==> src/rtl/spike_tx_arbiter.sv <==
// spike_tx_arbiter: shares one spike output channel among N_REQ requesters.
// A grant starts a pulse of the latched width, then a refractory gap of the
// latched length. Every output is a register.
// Optional feature macro: SPIKE_ARB_RR_EN selects round-robin arbitration;
// when it is undefined, arbitration is fixed priority (lowest index wins).
module spike_tx_arbiter #(
   parameter int N_REQ = 4,
   parameter int CNT_W = 8,
   parameter int ID_W  = 2
) (
   input  logic             clk,
   input  logic             rst,
   input  logic             enable,
   input  logic [N_REQ-1:0] req,
   input  logic [CNT_W-1:0] pulse_width,
   input  logic [CNT_W-1:0] pulse_gap,
   output logic [N_REQ-1:0] grant,
   output logic             pulse_out,
   output logic [ID_W-1:0]  pulse_id,
   output logic             busy
);

   typedef enum logic [1:0] {
      IDLE  = 2'd0,
      PULSE = 2'd1,
      GAP   = 2'd2
   } state_t;

   state_t           state_reg;
   logic [CNT_W-1:0] cnt_reg;
   logic [CNT_W-1:0] gap_reg;
   logic [N_REQ-1:0] grant_reg;
   logic             pulse_out_reg;
   logic [ID_W-1:0]  pulse_id_reg;
   logic             busy_reg;

   logic             win_valid;
   logic [ID_W-1:0]  win_id;
   logic [N_REQ-1:0] win_onehot;
   logic             do_grant;

   // A new winner is only taken from IDLE while enabled.
   assign do_grant = (state_reg == IDLE) && enable && win_valid;

   // One-hot decode of the winning index for the grant strobe.
   generate
      for (genvar gi = 0; gi < N_REQ; gi++) begin : g_onehot
         assign win_onehot[gi] = (win_id == ID_W'(gi));
      end
   endgenerate

`ifdef SPIKE_ARB_RR_EN
   logic [ID_W-1:0] ptr_reg;
   logic [ID_W:0]   rr_idx;

   // Round-robin search: walk from the pointer upward (wrapping); the loop runs
   // from the farthest offset down so the nearest set request is assigned last.
   always_comb begin
      win_valid = 1'b0;
      win_id    = '0;
      rr_idx    = '0;
      for (int i = N_REQ - 1; i >= 0; i--) begin
         rr_idx = {1'b0, ptr_reg} + (ID_W + 1)'(i);
         if (rr_idx >= (ID_W + 1)'(N_REQ)) begin
            rr_idx = rr_idx - (ID_W + 1)'(N_REQ);
         end
         if (req[rr_idx[ID_W-1:0]]) begin
            win_valid = 1'b1;
            win_id    = rr_idx[ID_W-1:0];
         end
      end
   end

   // Pointer moves to one past the winner after every grant.
   always_ff @(posedge clk) begin
      if (rst) begin
         ptr_reg <= '0;
      end else if (do_grant) begin
         if (win_id == ID_W'(N_REQ - 1)) begin
            ptr_reg <= '0;
         end else begin
            ptr_reg <= win_id + 1'b1;
         end
      end
   end
`else
   // Fixed priority: the lowest-index set request wins.
   always_comb begin
      win_valid = 1'b0;
      win_id    = '0;
      for (int i = N_REQ - 1; i >= 0; i--) begin
         if (req[i]) begin
            win_valid = 1'b1;
            win_id    = ID_W'(i);
         end
      end
   end
`endif

   // Main FSM: counters hold remaining cycles minus one, so the count of 0 marks
   // the last cycle of a phase. Width and gap are latched at grant time.
   always_ff @(posedge clk) begin
      if (rst) begin
         state_reg     <= IDLE;
         cnt_reg       <= '0;
         gap_reg       <= '0;
         grant_reg     <= '0;
         pulse_out_reg <= 1'b0;
         pulse_id_reg  <= '0;
         busy_reg      <= 1'b0;
      end else begin
         grant_reg <= '0;
         case (state_reg)
            IDLE: begin
               if (do_grant) begin
                  state_reg     <= PULSE;
                  grant_reg     <= win_onehot;
                  pulse_out_reg <= 1'b1;
                  pulse_id_reg  <= win_id;
                  busy_reg      <= 1'b1;
                  gap_reg       <= pulse_gap;
                  // A zero width still produces a single-cycle pulse.
                  if (pulse_width == '0) begin
                     cnt_reg <= '0;
                  end else begin
                     cnt_reg <= pulse_width - 1'b1;
                  end
               end
            end
            PULSE: begin
               if (cnt_reg == '0) begin
                  pulse_out_reg <= 1'b0;
                  if (gap_reg != '0) begin
                     state_reg <= GAP;
                     cnt_reg   <= gap_reg - 1'b1;
                  end else begin
                     state_reg <= IDLE;
                     busy_reg  <= 1'b0;
                  end
               end else begin
                  cnt_reg <= cnt_reg - 1'b1;
               end
            end
            GAP: begin
               if (cnt_reg == '0) begin
                  state_reg <= IDLE;
                  busy_reg  <= 1'b0;
               end else begin
                  cnt_reg <= cnt_reg - 1'b1;
               end
            end
            default: begin
               state_reg     <= IDLE;
               pulse_out_reg <= 1'b0;
               busy_reg      <= 1'b0;
            end
         endcase
      end
   end

   assign grant     = grant_reg;
   assign pulse_out = pulse_out_reg;
   assign pulse_id  = pulse_id_reg;
   assign busy      = busy_reg;

endmodule

==> config.mk <==
export PLATFORM = ihp-sg13g2
export DESIGN_NAME = spike_tx_arbiter
export DESIGN_NICKNAME = d
export VERILOG_FILES = /design/src/rtl/spike_tx_arbiter.sv
export SDC_FILE = /design/constraint.sdc
export NUM_CORES = 1
export LEC_CHECK = 0
export BUFFER_PORTS_ARGS = -buffer_cell sg13g2_buf_2
export CELL_PAD_IN_SITES_DETAIL_PLACEMENT = 1
export CELL_PAD_IN_SITES_GLOBAL_PLACEMENT = 2
export CORE_ASPECT_RATIO = 0.5
export CORE_MARGIN = 24
export CORE_UTILIZATION = 38
export DETAILED_ROUTE_END_ITERATION = 10
export HOLD_SLACK_MARGIN = 0.08
export PLACE_DENSITY = 0.93
export SLEW_MARGIN = 40
export SYNTH_ARGS = -nofsm -noshare
export SYNTH_HDL_FRONTEND = slang
export SYNTH_SLANG_ARGS = --single-unit
==> constraint.sdc <==
create_clock -name clk -period 2.2 [get_ports clk]
set_input_delay 0.44 -clock clk [delete_from_list [all_inputs] [get_ports clk]]
set_output_delay 0.44 -clock clk [all_outputs]
set_load 0.02 [all_outputs]
* Word level (Yosys, flattened, before mapping) *
Cells that the tools add are included.

cells by class
  reduce and logical (&&, ||, !) cells = 14
  eq/ne operators = 11
  bitwise logic cells = 3
  add/sub/neg operators = 3
  multiplexer cells = 25

operators by type and width
  cell                   number
  $mux W8                5
  $pmux W8 S3            1
  $sub A8 B1 Y8 const B  3
  $logic_not A8 Y1       2
  $mux W2                8
  $ne A2 B2 Y1 const B   5
  $mux W1                8
  $reduce_and A4 Y1      2
  $reduce_bool A8 Y1     1
  $eq A2 B2 Y1 const B   3
  $pmux W1 S3            2
  $pmux W2 S3            1
  $reduce_and A3 Y1      2
  $eq A2 B1 Y1 const B   2
  $logic_not A2 Y1       2
  $ne A3 B3 Y1 const B   1
  $not A1 Y1             3
  $reduce_bool A3 Y1     1
  $reduce_or A3 Y1       1
  $logic_and A1 B1 Y1    2
  $reduce_and A2 Y1      1

storage, ports and cells
  logic and storage cells = 63
  input bits = 23
  flip-flop bits (word level) = 26
  output and inout port bits = 8

* Longest topological paths before layout *
Gate-level depths: netlist of run 1.

  depth after elaboration = 7
  gate-level depth with buffers = 8
  gate-level depth less buffers = 6

* Worst setup path before layout of run 1 *
Ideal clock, no wire load.

  path kind = input to register
  start point = input port req[3]
  end point = register cnt_reg[0]
  slack = 0.854 ns
  buffers on the path = 2
  stages = 8
  data arrival time = 1.208 ns
  library setup time = 0.138 ns
  data required time = 2.062 ns
  path through = nor4_2 > or3_1 > buf_2 > o21ai_1 > nor2_2 > buf_8 > nor2_2 > a221oi_1

between the ends
  longest elaborated chain between the ends = 7

RTL lines
  element                             line  RTL
  from (decl)                         14    input logic [N_REQ-1:0] req,
  $mux W1 (4 in series)               92    if (req[i]) begin
  $logic_and A1 B1 Y1                 43    assign do_grant = (state_reg == IDLE) && enable && win_valid;
  $ne A2 B2 Y1 (no source line)       n/a
  $reduce_and A4 Y1 (no source line)  n/a
  to (signal assigned)                126   cnt_reg <= pulse_width - 1'b1;
  to (signal assigned)                135   cnt_reg <= gap_reg - 1'b1;
  to (signal assigned)                141   cnt_reg <= cnt_reg - 1'b1;
  to (decl)                           30    logic [CNT_W-1:0] cnt_reg;

Every way passes these cells.
A chain may end at the register's enable or synchronous reset.

* Final worst setup path of run 1 *
  start point = register cnt_reg[2]
  end point = register cnt_reg[0]

between the ends
  longest elaborated chain between the ends = 3
  elaborated cells between the ends (all ways) = 6
  those cells by class = eq/ne: 2; mux: 2; reduce/logical: 2

RTL lines
  element                                                            line
  $logic_not A8 Y1 (*)                                               131, 145
  $ne A3 B3 Y1 (no source line) (tied with other cells)              n/a
  $reduce_and A4 Y1 (no source line) or $pmux W8 S3 (tied branches)  n/a

Mark *: on every way between the ends. The rest lies on a longest branch, timed or not.

==> results of run 1 <==
==> cell usage after synthesis <==
cell type / number
a21o_1: 2
a21oi_1: 27
a21oi_2: 1
a221oi_1: 4
a22oi_1: 3
and2_1: 3
and3_2: 1
buf_1: 4
buf_2: 2
buf_8: 1
dfrbpq_1: 26
inv_1: 10
mux2_1: 2
nand2_1: 25
nand2b_1: 10
nand3_1: 10
nand3b_1: 2
nand4_1: 2
nor2_1: 19
nor2_2: 3
nor2b_1: 7
nor2b_2: 1
nor3_1: 11
nor3_2: 2
nor4_1: 4
nor4_2: 2
o21ai_1: 16
or2_1: 1
or2_2: 4
or3_1: 2
or4_1: 2
tiehi: 1
xor2_1: 3
==> critical path, stage by stage, from the launching register on <==
cell and delay (ns):
dfrbpq_1 0.22, nor3_2 0.22, and3_2 0.24, o21ai_1 0.08, nor2_2 0.12, buf_1 0.17, nor2_2 0.06, a221oi_1 0.13
==> final timing paths <==
| check | startpoint | end | slack, ns | depth (start not counted) |
|---|---|---|---|---|
| max | cnt_reg[2] | cnt_reg[0] | 0.81 | 7 |
| max reg2reg | cnt_reg[2] | cnt_reg[0] | 0.81 | 7 |
| min reg2reg | pulse_id[1] | pulse_id[1] | 0.31 | 2 |
| min | pulse_id[1] | pulse_id[1] | 0.31 | 2 |
==> power groups by stage <==
stage	clock network, mW	logic, mW	registers, mW
2_1_floorplan	0	0.296	0.767
5_1_grt	0.223	0.447	0.771
6_report	0.196	0.401	0.764
3_3_place_gp	0	0.390	0.771
4_1_cts	0.207	0.399	0.763
3_5_place_dp	0	0.397	0.773
==> per-stage QoR <==
step / hold WS [ns] / worst slack (ns) / power (mW) / instances / utilization
6_report: 0.312 / 0.814 / 1.36 / 279 / 0.468
5_1_grt: 0.331 / 0.679 / 1.44 / 279 / 0.468
4_1_cts: 0.317 / 0.813 / 1.37 / 279 / 0.468
3_5_place_dp: 0.304 / 0.661 / 1.17 / 272 / 0.457
3_3_place_gp: 0.288 / 0.715 / 1.16 / 272 / 0.457
2_1_floorplan: 0.286 / 0.854 / 1.06 / 238 / -
==> metal layers <==
metal / up-vias / wire (µm) / GRT usage
Metal5: - / 0 / 0
Metal4: 2 / 54 / 0
Metal3: 12 / 3220 / 0.0833
Metal2: 738 / 3280 / 0.107
Metal1: 868 / - / -
==> cell type report <==
type	count	area share
sequential	26	0.356
clock inverter	2	0.00304
inverter	10	0.0152
clock buffer	5	0.0203
multi-input combinational	169	0.454
timing repair buffer	41	0.0984
tie	26	0.0528
==> cells by family after synthesis <==
group	share of synthesized area
and+or+nand+nor	0.338
other	0.00240
DFF	0.420
xor gates and xnor gates	0.0144
AOI/OAI and AO/OA	0.172
buffers and inverters	0.0413
muxes	0.0120
==> results.yml, run 1 <==
synth:
  synth_top_cell_area_share: 0.420
  synth.ff_latch_count: 26
  cell_count_after_synthesis: 213
  yosys.area.top_type: "dfrbpq_1"
  synth.top_cells.by_area: "dfrbpq_1 (42%), a21oi_1 (8.1%), nand2_1 (6.0%)"
  post_synth_num_cell_types: 33
  mappedNetlistArea_um2: 3030
  synth.yosys.seq_area_share: 0.420
  syn_area_per_cell_um2: 14.2
  syn_warnings: 1
floorplanning:
  std_cell_rows: 16
  io-pin-count: 31
  dieArea_um2: 19400
  floorplan.die.height_um: 111
  coreArea_um2: 7640
  taps: 0
  initial_utilization: 0.397
  die_w_um: 174
run_status:
  run_status: "finished, final reports clean"
timing:
  setup_violations: 0
  timing.slew.headroom: 0.886
  unrepaired_setup_endpoints_after_global_routing: "no"
  total_count_of_hold_check_failures_in_the_final_report: 0
  finalCritPeriodShare: 0.630
  final_period_minus_worst_setup_slack_ns: 1.39
  worst_pin_slew_ns: 0.286
  timing.final.max_slew_violations: 0
  fin_worst_skew_ns: 0.00808
  finalSetupTns_ns: 0
  drv_fanout: 0
  maxClockFrequency_mhz: 721
cells_and_area:
  layout_commonest_cell: "buf_2"
  syn2layout_area_growth_pct: 18.0
  layout.cells.most_common_list: "buf_2 (30), a21oi_1 (27), dfrbpq_1 (26), tiehi (26), nand2_1 (25)"
  layout.filler_cells: 574
  num_antenna_cells: 0
  finish.net_count: 302
  drive_gt1_frac: 0.176
  final-seq-area_um2: 1270
  final_cell_area_um2: 3580
  multi_input_combinational_cell_area_um2: 1620
worst_hold_path:
  hp-class: "reg -> reg"
cts:
  clock_buffer_count_from_cts: 5
  cts_max_level: 2
  clock_sink_count: 26
  cts.repair_timing.setup_buffer_count: 0
  cts.reportedPaths.clkPinSlew_ns: 0.05
  worst_skew_pair.late_latency_ns: 0.20
  cts_tree: "done"
  post_cts.resized_instances: 0
  ctsHoldBuffers: 0
  clk_path_buf_depth: 2
  cts_root_buf: "buf_4"
drt:
  finalWirelength_um: 6550
  drt-pass1-iter-count: 4
  detail_route.iter0.violations: 124
  vias_per_cell: 5.81
  wire_per_inst_um: 23.5
  vias: 1620
  drt_drc_violations_left: 0
  ant_nets: 0
global_routing:
  antenna_found_initial: 0
  groute.usage.overall: 0.0470
  grt_first_pass_wirelength_um: 10700
  grt_start_max_net_pins: 9
  grt.overflow.total: 0
  vias_in_the_first_global_route: 1818
setup_path:
  timing.critical_path.required_ns: 2.26
  crit_path_end_kind: "flop"
  cp_data_arrival_time_ns: 1.45
  worst_setup_path_start_kind: "flop"
  crit_type: "reg -> reg"
  cp_max_fo: 7
power_and_ir_drop:
  power.share.sequential: 0.561
  power.static_leakage_nw: 237
  power.switching_fraction: 0.287
  cellInternalPower_mw: 0.971
  switching_power_mw: 0.391
  peakVddDrop_uv: 5240
  clock_power_share: 0.144
  gate_power_share: 0.295
  power.density_cell_area_nw_per_um2: 381
place:
  placed_cell_area_um2: 3490
  detailed_place_hpwl_um: 5400
  io_buffers: 30
  gp_routability_congestion: 0.495
job:
  max_cap_viol_count: 0
Power figures use the tool's default switching activity.
==> run 2, diff against run 1 <==
--- a/config.mk
+++ b/config.mk
@@ -5,15 +5,16 @@
 export SDC_FILE = /design/constraint.sdc
 export NUM_CORES = 1
 export LEC_CHECK = 0
+export ABC_AREA = 1
 export BUFFER_PORTS_ARGS = -buffer_cell sg13g2_buf_2
 export CELL_PAD_IN_SITES_DETAIL_PLACEMENT = 1
 export CELL_PAD_IN_SITES_GLOBAL_PLACEMENT = 2
 export CORE_ASPECT_RATIO = 0.5
 export CORE_MARGIN = 24
-export CORE_UTILIZATION = 38
+export CORE_UTILIZATION = 34
 export DETAILED_ROUTE_END_ITERATION = 10
 export HOLD_SLACK_MARGIN = 0.08
-export PLACE_DENSITY = 0.93
+export PLACE_DENSITY = 0.88
 export SLEW_MARGIN = 40
 export SYNTH_ARGS = -nofsm -noshare
 export SYNTH_HDL_FRONTEND = slang
==> constraint.sdc (replaced) <==
create_clock -name clk -period 1.4 [get_ports clk]
set_input_delay 0.28 -clock clk [delete_from_list [all_inputs] [get_ports clk]]
set_output_delay 0.28 -clock clk [all_outputs]
set_load 0.02 [all_outputs]
==> run 2 against run 1 <==
Effect of this change:
- clock power grew 58%
- sequential share of layout area shrank 1.7 points
- via count shrank 4.3%
- critical path depth grew 5
- setup slack lost 0.76 ns
- global-route usage shrank 0.50 points
- final cell count grew 14%
- critical endpoint unchanged
- largest cell class unchanged
==> results.yml, run 2 <==
drt:
  vias_per_cell: 4.87
  ant_nets: 0
  detail_route.iter0.violations: 73
  wire_per_inst_um: 20.2
  drt-pass1-iter-count: 2
  vias: 1550
  drt_drc_violations_left: 0
  finalWirelength_um: 6420
setup_path:
  regToRegSetupSlack_ns: 0.05
  timing.critical_path.required_ns: 1.49
  reg2reg_from: "cnt_reg[0]"
  worst_setup_path_start_kind: "flop"
  timing.reg2reg.worst_path_depth: 12
  crit_path_end_kind: "flop"
  crit_type: "reg -> reg"
  cp_max_fo: 8
  cp_data_arrival_time_ns: 1.44
  r2r_end: "cnt_reg[0]"
  source_of_the_critical_timing_path: "cnt_reg[0]"
cts:
  cts_root_buf: "buf_4"
  clk_path_buf_depth: 2
  cts.reportedPaths.clkPinSlew_ns: 0.05
  cts_tree: "done"
  clock_buffer_count_from_cts: 5
  clock_sink_count: 26
  worst_skew_pair.late_latency_ns: 0.20
  ctsHoldBuffers: 0
  cts_max_level: 2
job:
  max_cap_viol_count: 0
cells_and_area:
  syn2layout_area_growth_pct: 25.7
  layout.cells.most_common_list: "nor2_1 (43), nand2_1 (33), buf_2 (33), inv_1 (32), tiehi (26)"
  finalCoreUtilization: 0.471
  layout_commonest_cell: "nor2_1"
  layout.filler_cells: 624
  drive_gt1_frac: 0.223
  finish.net_count: 341
  num_antenna_cells: 0
worst_hold_path:
  holdPathStages: 2
  holdPathEnd: "grant[1]"
  hold_path_startpoint: "req[0]"
  hp-class: "in -> reg"
timing:
  setup_violations: 0
  fin_worst_skew_ns: 0.00577
  layout_setup_ws_ns: 0.0535
  maxClockFrequency_mhz: 743
  drv_fanout: 0
  timing.slew.headroom: 0.899
  timing.final.max_slew_violations: 0
  total_count_of_hold_check_failures_in_the_final_report: 0
  finalCritPeriodShare: 0.962
  worst_pin_slew_ns: 0.254
  unrepaired_setup_endpoints_after_global_routing: "yes"
  final_period_minus_worst_setup_slack_ns: 1.35
global_routing:
  vias_in_the_first_global_route: 1649
  grt_start_max_net_pins: 9
  antenna_found_initial: 0
  grt_first_pass_wirelength_um: 9840
  grt.overflow.total: 0
  groute.usage.overall: 0.0420
floorplanning:
  coreArea_um2: 8010
  die_w_um: 181
  io-pin-count: 31
  std_cell_rows: 16
  initial_utilization: 0.375
  dieArea_um2: 20700
  taps: 0
  floorplan.die.height_um: 114
place:
  io_buffers: 30
  pre_cts_ws_ns: -0.0104
  gp_routability_congestion: 0.493
  detailed_place_hpwl_um: 5130
synth:
  syn_area_per_cell_um2: 12.8
  synth_commonest_cells: "nand2_1 (46), nor2_1 (46), inv_1 (30), dfrbpq_1 (26), o21ai_1 (15)"
  synth_flop_type: "dfrbpq_1"
  cell_count_after_synthesis: 235
  mappedNetlistArea_um2: 3000
  yosys.area.top_type: "dfrbpq_1"
  syn_warnings: 1
  synth.top_cells.by_area: "dfrbpq_1 (42%), nand2_1 (11%), nor2_1 (11%)"
  synth.ff_latch_count: 26
  synth_top_cell_area_share: 0.424
  post_synth_num_cell_types: 22
  synth.yosys.seq_area_share: 0.424
power_and_ir_drop:
  power.density_cell_area_nw_per_um2: 773
  peakVddDrop_uv: 5470
  power.static_leakage_nw: 244
run_status:
  run_status: "finished, final reports clean"
==> run 2: changes by cell type after synthesis, sizes merged, moves of 3 or more <==
| cell | previous run | this run |
|---|---|---|
| nor3 | 13 | 5 |
| or2 | 5 | 0 |
| xnor2 | 0 | 9 |
| nor4 | 6 | 0 |
| nand2 | 25 | 50 |
| a21oi | 28 | 14 |
| nor2 | 22 | 50 |
| nand2b | 10 | 2 |
| a221oi | 4 | 0 |
| and2 | 3 | 0 |
| inv | 10 | 31 |
==> run 2: how the worst max path moves through the flow <==
stage / cells past startpoint / slack (ns) / endpoint
2_1_floorplan: 10 / 0.18 / cnt_reg[2]
3_3_place_gp: 11 / 0.05 / cnt_reg[1]
3_5_place_dp: 11 / -0.01 / cnt_reg[1]
4_1_cts: 11 / 0.05 / cnt_reg[3]
5_1_grt: 12 / -0.11 / cnt_reg[3]
6_report: 12 / 0.05 / cnt_reg[0]
==> run 2: timing repair <==
action	CTS	global route
resized for setup	0	24
setup endpoints to repair	0	9
setup buffers	0	13
==> run 2: area by class of cell <==
class                   instances  area (µm²)  area share
clock buffers                   5        72.6      0.0192
clock inverters                 2        10.9     0.00288
inverters                      31         171      0.0452
multi-input cells             171        1540       0.408
flip-flops and latches         26        1280       0.339
tie cells                      26         189      0.0500
repair buffers                 57         513       0.136
==> run 2: kinds of logic (layout without fill, tap and decap cells) <==
group,after synthesis,in the layout,share of synthesized area
AOI/OAI and AO/OA,30,30,0.0912
DFF,26,26,0.424
xor gates and xnor gates,12,12,0.0580
and+or+nand+nor,129,129,0.342
buffers and inverters,37,95,0.0827
other,1,26,0.00242
==> run 2: metal layers <==
layer   vias up  routed length (µm)  GRT usage
Metal4        0                  40          0
Metal5        -                   0          0
Metal2      656                3330     0.0977
Metal1      889                   -          -
Metal3        5                3050     0.0736
==> run 2: through the flow <==
step	total power, mW	hold slack [ns]	cells	cell area (µm²)	TNS (ns)
after floorplan	2.12	0.282	260	3190	0
after global placement	2.39	0.280	298	3500	0
after detailed placement	2.43	0.290	298	3500	-0.0104
after CTS	2.75	0.205	305	3580	0
after global routing	3.16	0.205	318	3780	-0.759
final	2.92	0.217	318	3780	0
==> run 2: report_power, final <==
part / total (mW) / switching (mW) / internal [mW]
registers: 1.37 / 0.0874 / 1.28
clock network: 0.310 / 0.173 / 0.137
logic: 1.24 / 0.711 / 0.526
==> run 2: worst max-delay path: stages (launching register included) <==
cell and delay, ns:
dfrbpq_2 0.20, nor2_2 0.07, nand4_1 0.11, buf_2 0.12
nor2_2 0.06, nand3_1 0.17, nand2_1 0.13, nand2_2 0.09
buf_8 0.10, nand2_1 0.04, nand2_1 0.05, nor2_1 0.06
nor2_1 0.04
==> run 3, diff against run 2 <==
==> constraint.sdc (replaced) <==
create_clock -name clk -period 1.3 [get_ports clk]
set_input_delay 0.26 -clock clk [delete_from_list [all_inputs] [get_ports clk]]
set_output_delay 0.26 -clock clk [all_outputs]
set_load 0.02 [all_outputs]
==> run 3 against run 2 <==
Effect of this change:
- wire length is 0.36% lower
- maximum frequency rose by 7.1%
- clock power up 6.8%
- register-to-register slack is essentially flat
- utilization up 1.1 points
- total power increased by 10%
- global-route usage up 0.22 points
- first-iteration DRC count is 15% higher
==> results.yml, run 3 (synthesized netlist as in run 2, its figures left out) <==
cells_and_area:
  drive_gt1_frac: 0.225
  multi_input_combinational_cell_area_um2: 1540
  layout.filler_cells: 608
  final-seq-area_um2: 1280
  stdcell_count: 325
  num_antenna_cells: 0
  layout_commonest_cell: "nor2_1"
  syn2layout_area_growth_pct: 28.7
  layout.cells.most_common_list: "nor2_1 (43), inv_1 (32), nand2_1 (32), buf_2 (32), tiehi (26)"
  finish.net_count: 348
  finalCoreUtilization: 0.483
floorplanning:
  dieArea_um2: 20700
  die_w_um: 181
  floorplan.die.height_um: 114
  std_cell_rows: 16
  io-pin-count: 31
  taps: 0
  coreArea_um2: 8010
  initial_utilization: 0.375
timing:
  finalCritPeriodShare: 0.967
  timing.final.max_slew_violations: 0
  worst_pin_slew_ns: 0.238
  unrepaired_setup_endpoints_after_global_routing: "yes"
  total_count_of_hold_check_failures_in_the_final_report: 0
  fin_worst_skew_ns: 0.00591
  maxClockFrequency_mhz: 795
  drv_fanout: 0
  setup_violations: 0
  timing.slew.headroom: 0.905
  final_period_minus_worst_setup_slack_ns: 1.26
drt:
  wire_per_inst_um: 19.7
  drt_drc_violations_left: 0
  finalWirelength_um: 6400
  vias_per_cell: 4.76
  detail_route.iter0.violations: 84
  vias: 1548
  ant_nets: 0
  drt-pass1-iter-count: 4
cts:
  worst_skew_pair.late_latency_ns: 0.20
  cts.reportedPaths.clkPinSlew_ns: 0.05
  ctsHoldBuffers: 0
  cts_tree: "done"
  clk_path_buf_depth: 2
  cts_max_level: 2
  cts_root_buf: "buf_4"
  clock_buffer_count_from_cts: 5
  clock_sink_count: 26
power_and_ir_drop:
  power.static_leakage_nw: 242
  power.total_mw: 3.22
  power.density_cell_area_nw_per_um2: 832
  peakVddDrop_uv: 28600
global_routing:
  grt.overflow.total: 0
  groute.usage.overall: 0.0442
  antenna_found_initial: 0
  grt_start_max_net_pins: 9
  vias_in_the_first_global_route: 1743
  grt_first_pass_wirelength_um: 10600
setup_path:
  crit_type: "reg -> reg"
  worst_setup_path_endpoint: "cnt_reg[1]"
  cp_data_arrival_time_ns: 1.35
  cp_max_fo: 8
  crit_path_end_kind: "flop"
  reg2reg_from: "cnt_reg[0]"
  regToRegSetupSlack_ns: 0.04
  timing.reg2reg.worst_path_depth: 13
  timing.critical_path.required_ns: 1.39
  worst_setup_path_start_kind: "flop"
  source_of_the_critical_timing_path: "cnt_reg[0]"
  r2r_end: "cnt_reg[1]"
place:
  numPlacedInstances: 312
  gp_routability_congestion: 0.498
  detailed_place_hpwl_um: 5380
  io_buffers: 30
job:
  max_cap_viol_count: 0
worst_hold_path:
  hp-class: "in -> reg"
run_status:
  run_status: "finished, final reports clean"
## run 3: through the flow
stage | worst slack (ns) | TNS [ns] | cell area [µm²] | hold slack [ns]
finish | 0.0427 | 0 | 3870 | 0.197
global route | -0.0852 | -0.669 | 3870 | 0.179
CTS | 0.00581 | 0 | 3710 | 0.188
detailed placement | -0.0303 | -0.0366 | 3620 | 0.288
global placement | 0.0527 | 0 | 3620 | 0.280
floorplan | 0.0980 | 0 | 3190 | 0.282
## run 3: what timing repair did
item / 4_1_cts / 5_1_grt
resized for setup: 0 / 22
hold endpoints to repair: 0 / 0
endpoints found under the setup margin: 8 / 11
pin swaps: 0 / 9
setup buffers: 1 / 5
## run 3: metal layers
metal | routed length (µm) | up-vias | GRT usage
Metal1 | - | 904 | -
Metal3 | 2980 | 0 | 0.0749
Metal5 | 0 | - | 0
Metal4 | 0 | 0 | 0
Metal2 | 3420 | 644 | 0.106
## run 3: worst max-delay path: stages (launching register included)
cell,delay (ns)
dfrbpq_2,0.20
nor2_2,0.06
nand4_1,0.12
buf_4,0.11
nor2_2,0.06
nand3_1,0.08
buf_4,0.10
nor2_2,0.06
nand2_2,0.05
nand2_2,0.09
buf_8,0.11
nand2_2,0.05
nand2_2,0.03
nor2_1,0.03
## run 3: power breakdown
part	total, mW	internal (mW)	switching [mW]
Combinational	1.42	0.645	0.775
Clock	0.331	0.147	0.184
Sequential	1.47	1.38	0.0867
Total	3.22	2.17	1.05
## run 3: worst min path at each step
stage,from,endpoint,slack [ns],cells after the start
after floorplan,gap_reg[3],gap_reg[3],0.28,2
final,req[0],grant[1],0.20,2
after detailed placement,pulse_id[0],pulse_id[0],0.29,2
after global routing,req[0],grant[1],0.18,2
after CTS,req[0],grant[1],0.19,2
after global placement,busy,busy,0.28,2
## run 3: layout make-up
type | count | share of cell area
timing repair buffer | 64 | 0.158
clock buffer | 5 | 0.0188
inverter | 31 | 0.0441
tie | 26 | 0.0488
sequential | 26 | 0.330
clock inverter | 2 | 0.00282
multi-input combinational | 171 | 0.397
